### config.mk
export PLATFORM = asap7
export DESIGN_NAME = pipelined_barrel_shifter
export DESIGN_NICKNAME = d
export VERILOG_FILES = /design/src/rtl/shifter_pkg.sv /design/src/rtl/shifter_stage.sv /design/src/rtl/pipelined_barrel_shifter.sv
export SDC_FILE = /design/constraint.sdc
export NUM_CORES = 1
export LEC_CHECK = 0
export BUFFER_PORTS_ARGS = -buffer_cell BUFx4_ASAP7_75t_R
export CAP_MARGIN = 15
export CELL_PAD_IN_SITES_DETAIL_PLACEMENT = 0
export CELL_PAD_IN_SITES_GLOBAL_PLACEMENT = 1
export CORE_ASPECT_RATIO = 1.25
export CORE_UTILIZATION = 40
export CORNER = TC
export CTS_CLUSTER_DIAMETER = 30
export DETAILED_ROUTE_END_ITERATION = 6
export PLACE_DENSITY_LB_ADDON = 0.1
export REMOVE_ABC_BUFFERS = 1
export SYNTH_ARGS = -nofsm -noshare
export SYNTH_HDL_FRONTEND = slang
export SYNTH_SLANG_ARGS = --single-unit
### constraint.sdc
# times in ps, capacitances in fF
create_clock -name i_clk -period 240 [get_ports i_clk]
set_input_delay 36 -clock i_clk [delete_from_list [all_inputs] [get_ports i_clk]]
set_output_delay 36 -clock i_clk [all_outputs]
set_load 1 [all_outputs]
### src/rtl/shifter_pkg.sv
// Shared op-code enum and decode helpers for the pipelined shifter.
// Rotate support is compiled in only when SHIFTER_ROTATE_EN is defined.
package shifter_pkg;

    typedef enum logic [2:0] {
        SH_SRL = 3'b000,
        SH_SRA = 3'b001,
        SH_SLL = 3'b010,
        SH_SLA = 3'b011,
        SH_ROR = 3'b100,
        SH_ROL = 3'b101
    } shop_e;

    // Left ops run through the right-shift datapath on bit-reversed operands.
    function automatic logic is_left(shop_e op);
        return (op == SH_SLL) || (op == SH_SLA) || (op == SH_ROL);
    endfunction

    function automatic logic is_legal(shop_e op);
`ifdef SHIFTER_ROTATE_EN
        return (op[2] == 1'b0) || (op == SH_ROR) || (op == SH_ROL);
`else
        return op[2] == 1'b0;
`endif
    endfunction

endpackage

### src/rtl/shifter_stage.sv
// One pipeline stage: LAYERS right-shift/rotate mux layers, then the valid/data/op/amt register.
// Rotate wrap-around exists only when SHIFTER_ROTATE_EN is defined.
module shifter_stage
    import shifter_pkg::*;
#(
    parameter int unsigned WIDTH  = 32,
    parameter int unsigned SHW    = 5,
    parameter int unsigned LAYERS = 1,
    parameter int unsigned BASE   = 0
) (
    input  logic             i_clk,
    input  logic             i_rst_n,
    input  logic             i_valid,
    output logic             o_ready,
    input  logic [WIDTH-1:0] i_data,
    input  logic [SHW-1:0]   i_amt,
    input  shop_e            i_op,
    output logic             o_valid,
    input  logic             i_ready,
    output logic [WIDTH-1:0] o_data,
    output logic [SHW-1:0]   o_amt,
    output shop_e            o_op
);

    logic             valid_q;
    logic [WIDTH-1:0] data_q;
    logic [SHW-1:0]   amt_q;
    shop_e            op_q;
    logic             fill;
    logic [WIDTH-1:0] layer [LAYERS+1];

    // SRA keeps the sign in the MSB through every layer, so it can be re-read here.
    assign fill     = (i_op == SH_SRA) && i_data[WIDTH-1];
    assign layer[0] = i_data;

`ifdef SHIFTER_ROTATE_EN
    logic rot;
    assign rot = (i_op == SH_ROR) || (i_op == SH_ROL);
`endif

    for (genvar j = 0; j < LAYERS; j++) begin : g_layer
        localparam int unsigned SH = 1 << (BASE + j);
        logic [SH-1:0] wrap;
`ifdef SHIFTER_ROTATE_EN
        assign wrap = rot ? layer[j][SH-1:0] : {SH{fill}};
`else
        assign wrap = {SH{fill}};
`endif
        assign layer[j+1] = i_amt[j] ? {wrap, layer[j][WIDTH-1:SH]} : layer[j];
    end

    assign o_ready = !valid_q || i_ready;

    always_ff @(posedge i_clk or negedge i_rst_n) begin
        if (!i_rst_n) begin
            valid_q <= 1'b0;
            data_q  <= '0;
            amt_q   <= '0;
            op_q    <= SH_SRL;
        end else if (o_ready) begin
            valid_q <= i_valid;
            data_q  <= layer[LAYERS];
            amt_q   <= i_amt >> LAYERS;
            op_q    <= i_op;
        end
    end

    assign o_valid = valid_q;
    assign o_data  = data_q;
    assign o_amt   = amt_q;
    assign o_op    = op_q;

endmodule

### src/rtl/pipelined_barrel_shifter.sv
// Pipelined shift/rotate unit with valid/ready handshake; REG_EVERY mux layers per stage.
// Define SHIFTER_ROTATE_EN to enable ROR/ROL.
module pipelined_barrel_shifter
    import shifter_pkg::*;
#(
    parameter int unsigned WIDTH     = 32,
    parameter int unsigned REG_EVERY = 1,
    localparam int unsigned SHW      = $clog2(WIDTH)
) (
    input  logic             i_clk,
    input  logic             i_rst_n,
    input  logic             i_valid,
    output logic             o_ready,
    input  logic [WIDTH-1:0] i_data,
    input  logic [SHW-1:0]   i_amt,
    input  logic [2:0]       i_op,
    output logic             o_valid,
    input  logic             i_ready,
    output logic [WIDTH-1:0] o_data,
    output logic             o_illegal
);

    localparam int unsigned LAT = (SHW + REG_EVERY - 1) / REG_EVERY;

    logic [LAT:0]     vld;
    logic [LAT:0]     rdy;
    logic [WIDTH-1:0] data [LAT+1];
    logic [SHW-1:0]   amt  [LAT+1];
    shop_e            op   [LAT+1];

    shop_e            in_op;
    shop_e            out_op;
    logic [WIDTH-1:0] in_rev;
    logic [WIDTH-1:0] out_rev;
    logic [WIDTH-1:0] result;

    assign in_op = shop_e'(i_op);

    for (genvar b = 0; b < WIDTH; b++) begin : g_rev
        assign in_rev[b]  = i_data[WIDTH-1-b];
        assign out_rev[b] = data[LAT][WIDTH-1-b];
    end

    assign vld[0]   = i_valid;
    assign data[0]  = is_left(in_op) ? in_rev : i_data;
    assign amt[0]   = i_amt;
    assign op[0]    = in_op;
    assign rdy[LAT] = i_ready;
    assign o_ready  = rdy[0];

    for (genvar k = 0; k < LAT; k++) begin : g_stage
        localparam int unsigned BASE   = k * REG_EVERY;
        // The last stage takes whatever layers remain when SHW is not a multiple of REG_EVERY.
        localparam int unsigned LAYERS = (SHW - BASE < REG_EVERY) ? (SHW - BASE) : REG_EVERY;

        shifter_stage #(
            .WIDTH  (WIDTH),
            .SHW    (SHW),
            .LAYERS (LAYERS),
            .BASE   (BASE)
        ) u_stage (
            .i_clk   (i_clk),
            .i_rst_n (i_rst_n),
            .i_valid (vld[k]),
            .o_ready (rdy[k]),
            .i_data  (data[k]),
            .i_amt   (amt[k]),
            .i_op    (op[k]),
            .o_valid (vld[k+1]),
            .i_ready (rdy[k+1]),
            .o_data  (data[k+1]),
            .o_amt   (amt[k+1]),
            .o_op    (op[k+1])
        );
    end

    assign out_op    = op[LAT];
    assign result    = is_left(out_op) ? out_rev : data[LAT];
    assign o_valid   = vld[LAT];
    assign o_data    = (o_valid && is_legal(out_op)) ? result : '0;
    assign o_illegal = o_valid && !is_legal(out_op);

endmodule

* Word-level counts from Yosys, hierarchy flattened
Cells that the tools add are included.
** Word-level totals
- Logic and storage cells :: 60
- Output and inout bits :: 35
- Input port bits :: 44
- Register bits :: 190
** Cells by class
- Reduce and logical (&&, ||, !) cells :: 21
- Equality and inequality tests :: 11
- Bitwise operators :: 1
- Multiplexer cells :: 8
** Operators with widths (number)
- 2-to-1 mux 32 bit :: 8
- equality test 3 x 1 -> 1 bit, second input constant :: 5
- equality test 3 x 2 -> 1 bit, second input constant :: 4
- logical OR 1 bit :: 9
- logical AND 1 bit :: 7
- equality test 3 bit, second input constant :: 2
- zero test 1 bit :: 5
- inverter 1 bit :: 1

* Depth between registers and ports, before layout
- Depth after elaboration :: 6
- Depth in mapped cells :: 7
- Mapped depth without buffers :: 5

* By module
A second synthesis with hierarchy kept.
** Second synthesis, totals
- Cells, all modules :: 1352
- Area total of the unflattened synthesis :: 173.210 um^2
** Modules (own cells, without submodules)
- shifter_stage at g_stage[0].u_stage :: area each 32.513 um^2, sequential area each 15.163 um^2, instances 1, cells an instance 244
- shifter_stage at g_stage[1].u_stage :: area each 31.405 um^2, sequential area each 15.163 um^2, instances 1, cells an instance 242
- shifter_stage at g_stage[2].u_stage :: area each 31.391 um^2, sequential area each 15.163 um^2, instances 1, cells an instance 237
- shifter_stage at g_stage[3].u_stage :: area each 31.055 um^2, sequential area each 15.163 um^2, instances 1, cells an instance 230
- shifter_stage at g_stage[4].u_stage :: area each 30.006 um^2, sequential area each 15.163 um^2, instances 1, cells an instance 214
- pipelined_barrel_shifter :: area each 16.840 um^2, sequential area each 0.000 um^2, instances 1, cells an instance 185

* Worst setup path before layout
Ideal clock, no wire load.
- Path type :: register to register
- Start point :: register g_stage[4].u_stage.valid_q
- End point :: register g_stage[0].u_stage.data_q[10]
- Path slack :: -27.1 ps
- Stages on the path, launching flop included :: 7
- Data arrival time :: 245.8 ps
- Buffers on the path :: 3
- Required time :: 218.7 ps
- Library setup time :: 21.3 ps
- Path through :: DFFASRHQNx1 BUFx6f OR5x1 NOR2x1 BUFx3 BUFx2 AO221x1
** Between the ends
- Longest elaborated chain between the ends :: 6
** RTL lines
- start, declared :: line shifter_stage.sv:25 : logic valid_q;
- start signal, assigned :: line shifter_stage.sv:61 : valid_q <= i_valid;
- zero test 1 bit :: line shifter_stage.sv:52 : assign o_ready = !valid_q || i_ready;
- logical OR 1 bit (5 in series) :: line shifter_stage.sv:52
- end signal, assigned :: line shifter_stage.sv:62 : data_q <= layer[LAYERS];
- end, declared :: line shifter_stage.sv:26 : logic [WIDTH-1:0] data_q;
Every way passes these cells.
A chain may end at the register's enable or synchronous reset.

* Worst setup path in the final report
- Start point :: register g_stage[4].u_stage.op_q[2]
- End point :: output port o_data[5]
** Between the ends
- Longest elaborated chain between the ends :: 5
- Elaborated cells on any way between the ends :: 9
- Classes of those cells :: eq/ne: 3; mux: 2; bitwise: 1; reduce/logical: 3
** RTL lines
- start, declared :: line shifter_stage.sv:28 : shop_e op_q;
- start signal, assigned :: line shifter_stage.sv:64 : op_q <= i_op;
- equality test 3 x 2 -> 1 bit :: line shifter_pkg.sv:16 : return (op == SH_SLL) || (op == SH_SLA) || (op == SH_ROL);
- logical OR 1 bit (2 in series) :: line shifter_pkg.sv:16
- 2-to-1 mux 32 bit :: line pipelined_barrel_shifter.sv:78 : assign result = is_left(out_op) ? out_rev : data[LAT];
- 2-to-1 mux 32 bit * :: line pipelined_barrel_shifter.sv:80 : assign o_data = (o_valid && is_legal(out_op)) ? result : '0;
- end, declared :: line pipelined_barrel_shifter.sv:19 : output logic [WIDTH-1:0] o_data,
Every way passes the cells marked *; elsewhere a longest branch is shown, timed or not.

==> out/results.ini <==
[run_status]
status = complete, but fails checks
violations = setup timing

[timing]
fin_setup_tns_ps = -7621
finClkSkew_ps = 7.92
maxSlewViolCount = 0
setup_violations = 216
worst_hold_slack_ps = 9.66
post-route-period-util = 1.39
period_needed_ps = 333
relSlewSlack = 0.648
worstMarginPinSlew_ps = 113
grt_setup_unrepaired = yes
worst_slack_ps = -93.4
finalHoldViolations = 0
max_freq_ghz = 3.00

[placement]
finalWeightedCongestion = 0.539
port_buffers = 78
hpwl_mm = 2.42
placed_cells = 1620

[floorplan]
coreArea_sq_um = 405
start_util = 0.406
design.die.area_sq_um = 497
die_w_um = 20.2
die_h_um = 24.7
rows = 83
ioPinCount = 79

[logic_synthesis]
yosysWarnings = 1
avgSynthCellArea_sq_um = 0.135
synth_cell_types = 27
syn-instance-count = 1218
ys_dominant_reg_cell = DFFASRHQNx1
yosysSeqAreaShare = 0.437
synthTopCellsByArea = DFFASRHQNx1 44%, OA211x2 12%, AO21x1 10%, NAND2x1 6.3%, BUFx2 4.3%
ys_ff_latch = 190
synthDominantCellAreaShare = 0.437
synth_top_cell_by_area = DFFASRHQNx1
ys_async_sr_fraction = 1.00
synth_area_sq_um = 165

[critical_path]
cp_slowest_cell = DFFASRHQNx1
crit_fanout = 32
worstReg2RegEnd = g_stage[0].u_stage.o_data[13]
r2r_slack_ps = -52
worst-r2r-cell-count = 6
crit_chain = OR3x1 -> BUFx6f -> AND3x1 -> AOI211x1 -> BUFx4f
startpoint_type = flip-flop
arrival_ps = 297
required_ps = 204
crit_type = flip-flop to output port
worstSetupEndpointType = output port
slowest_delay_ps = 64
rr_startpoint = g_stage[1].u_stage.o_valid

[job]
cap_violations = 0

[layout]
finalNetCount = 1591
final_cell_count_no_fill = 1724
area_growth_pct = 27.0
fillers = 2234
drive_gt1_frac = 0.352
antenna_cells = 0
layout_common_cells = 190 x AO21x1, 190 x DFFASRHQNx1, 190 x TIEHIx1

[global_route]
use_m2 = 0.166
grt_max_degree = 58
track_usage = 0.0815
grt_use_m4 = 0.0173
gr-usage-m3 = 0.190
gr-total-overflow = 0
grt_pass1_vias = 10428
top_usage_layer = M3
grt_pass1_wl_mm = 5.31

[routing]
viasPerCell = 6.70
wl_m4_um = 112
final_antenna_net_count = 0
route.vias.total = 11559
drt-total-wl_mm = 3.45
first_pass_iters = 4
wl_per_cell_um = 2.00
m3_length_mm = 2.01
drtIter0Drc = 249
m2_length_mm = 1.27
drc_errors = 0

[clocking]
cts.sinks = 190
clockRootBuffer = BUFx8
tritoncts = built
clk_pin_slew_worst_paths_ps = 14
clk_latency_ps = 81
cts_inserted_buffers = 17
htree_levels = 4
clk_path_buf_depth = 2

[min_path]
hold_path.class = input pin to async pin

[pwr]
power_density_mw_per_mm2 = 19500
p_total_mw = 4.09
vdd_drop_max_v = 0.00690
leakage_nw = 163

how the worst max path moves through the flow:
stage	endpoint	cells past startpoint	from	slack, ps
CTS	o_data[5]	5	g_stage[4].u_stage.o_op[2]	-97
global route	o_data[9]	5	g_stage[4].u_stage.o_op[2]	-106
finish	o_data[5]	5	g_stage[4].u_stage.o_op[2]	-93
global placement	g_stage[1].u_stage.o_data[20]	5	i_ready	-22
floorplan	g_stage[0].u_stage.o_data[15]	5	g_stage[4].u_stage.o_valid	-283
detailed placement	g_stage[1].u_stage.o_data[20]	5	i_ready	-24
critical path: cells and delay by family (launching register included):
family	cells	cell delay (ps)
buffers and inverters	2	54
and+or+nand+nor	2	72
AOI/OAI and AO/OA	1	17
DFF	1	64
Yosys cell counts (2+ instances only):
master	n
AO21x1	190
DFFASRHQNx1	190
OA211x2	165
INVx1	161
NAND2x1	119
BUFx2	98
OR2x2	57
AND3x1	49
OA21x2	36
AOI211x1	35
AO221x1	27
NOR2x1	22
AND2x2	19
AOI21x1	11
OR3x1	8
OAI21x1	7
OR4x1	6
AND5x1	3
BUFx6f	3
NAND3x1	3
BUFx3	2
OAI22x1	2
through the flow:
step,worst slack [ps],cell area (sq um),utilization
global route,-106,209,0.516
floorplan,-283,165,-
detailed placement,-24.0,187,0.462
CTS,-96.5,203,0.502
global placement,-22.1,187,0.462
finish,-93.4,209,0.516
final cells by class:
type	count	area [sq um]	share of cell area
well taps	166	4.84	0.0231
multi-input cells	761	79.3	0.379
clock inverters	8	0.700	0.00334
tie cells	190	8.31	0.0397
flip-flops and latches	190	72.0	0.344
inverters	162	7.16	0.0342
clock buffers	22	6.11	0.0292
repair buffers	225	30.8	0.147
state kept, by name (all words and copies together), names as in the netlist:
signal,cells
g_stage.u_stage.o_amt,10
g_stage.u_stage.o_data,160
g_stage.u_stage.o_op,15
g_stage.u_stage.o_valid,5
layer usage:
layer	part of all wire	vias to the layer above
M1	-	4677
M2	0.37	6586
M3	0.58	256
M4	0.032	40
M5	0.018	0
M6	0	0
M7	0	-
timing repair:
action                                  in CTS  in global routing
gates cloned                                19                 14
endpoints found under the setup margin     143                184
hold buffers                                14                  0
pin swaps                                   10                 39
hold endpoints to repair                    30                  0
gates resized for setup                    129                 87
setup buffers                               18                 15
report_power, final:
| group | switching, mW | leakage (nW) | internal (mW) | total, mW |
|---|---|---|---|---|
| Sequential | 0.204 | 32.9 | 1.23 | 1.43 |
| Clock | 0.376 | 10.3 | 0.549 | 0.925 |
| Combinational | 0.793 | 119 | 0.935 | 1.73 |
| Total | 1.37 | 163 | 2.71 | 4.09 |
kinds of logic after synthesis:
family / after synthesis / synth area share
AOI/OAI and AO/OA: 473 / 0.316
buffers and inverters: 266 / 0.0909
and+or+nand+nor: 288 / 0.156
DFF: 190 / 0.437
other: 1 / 0.000266
Note: power is estimated with default switching activity, not from simulation.
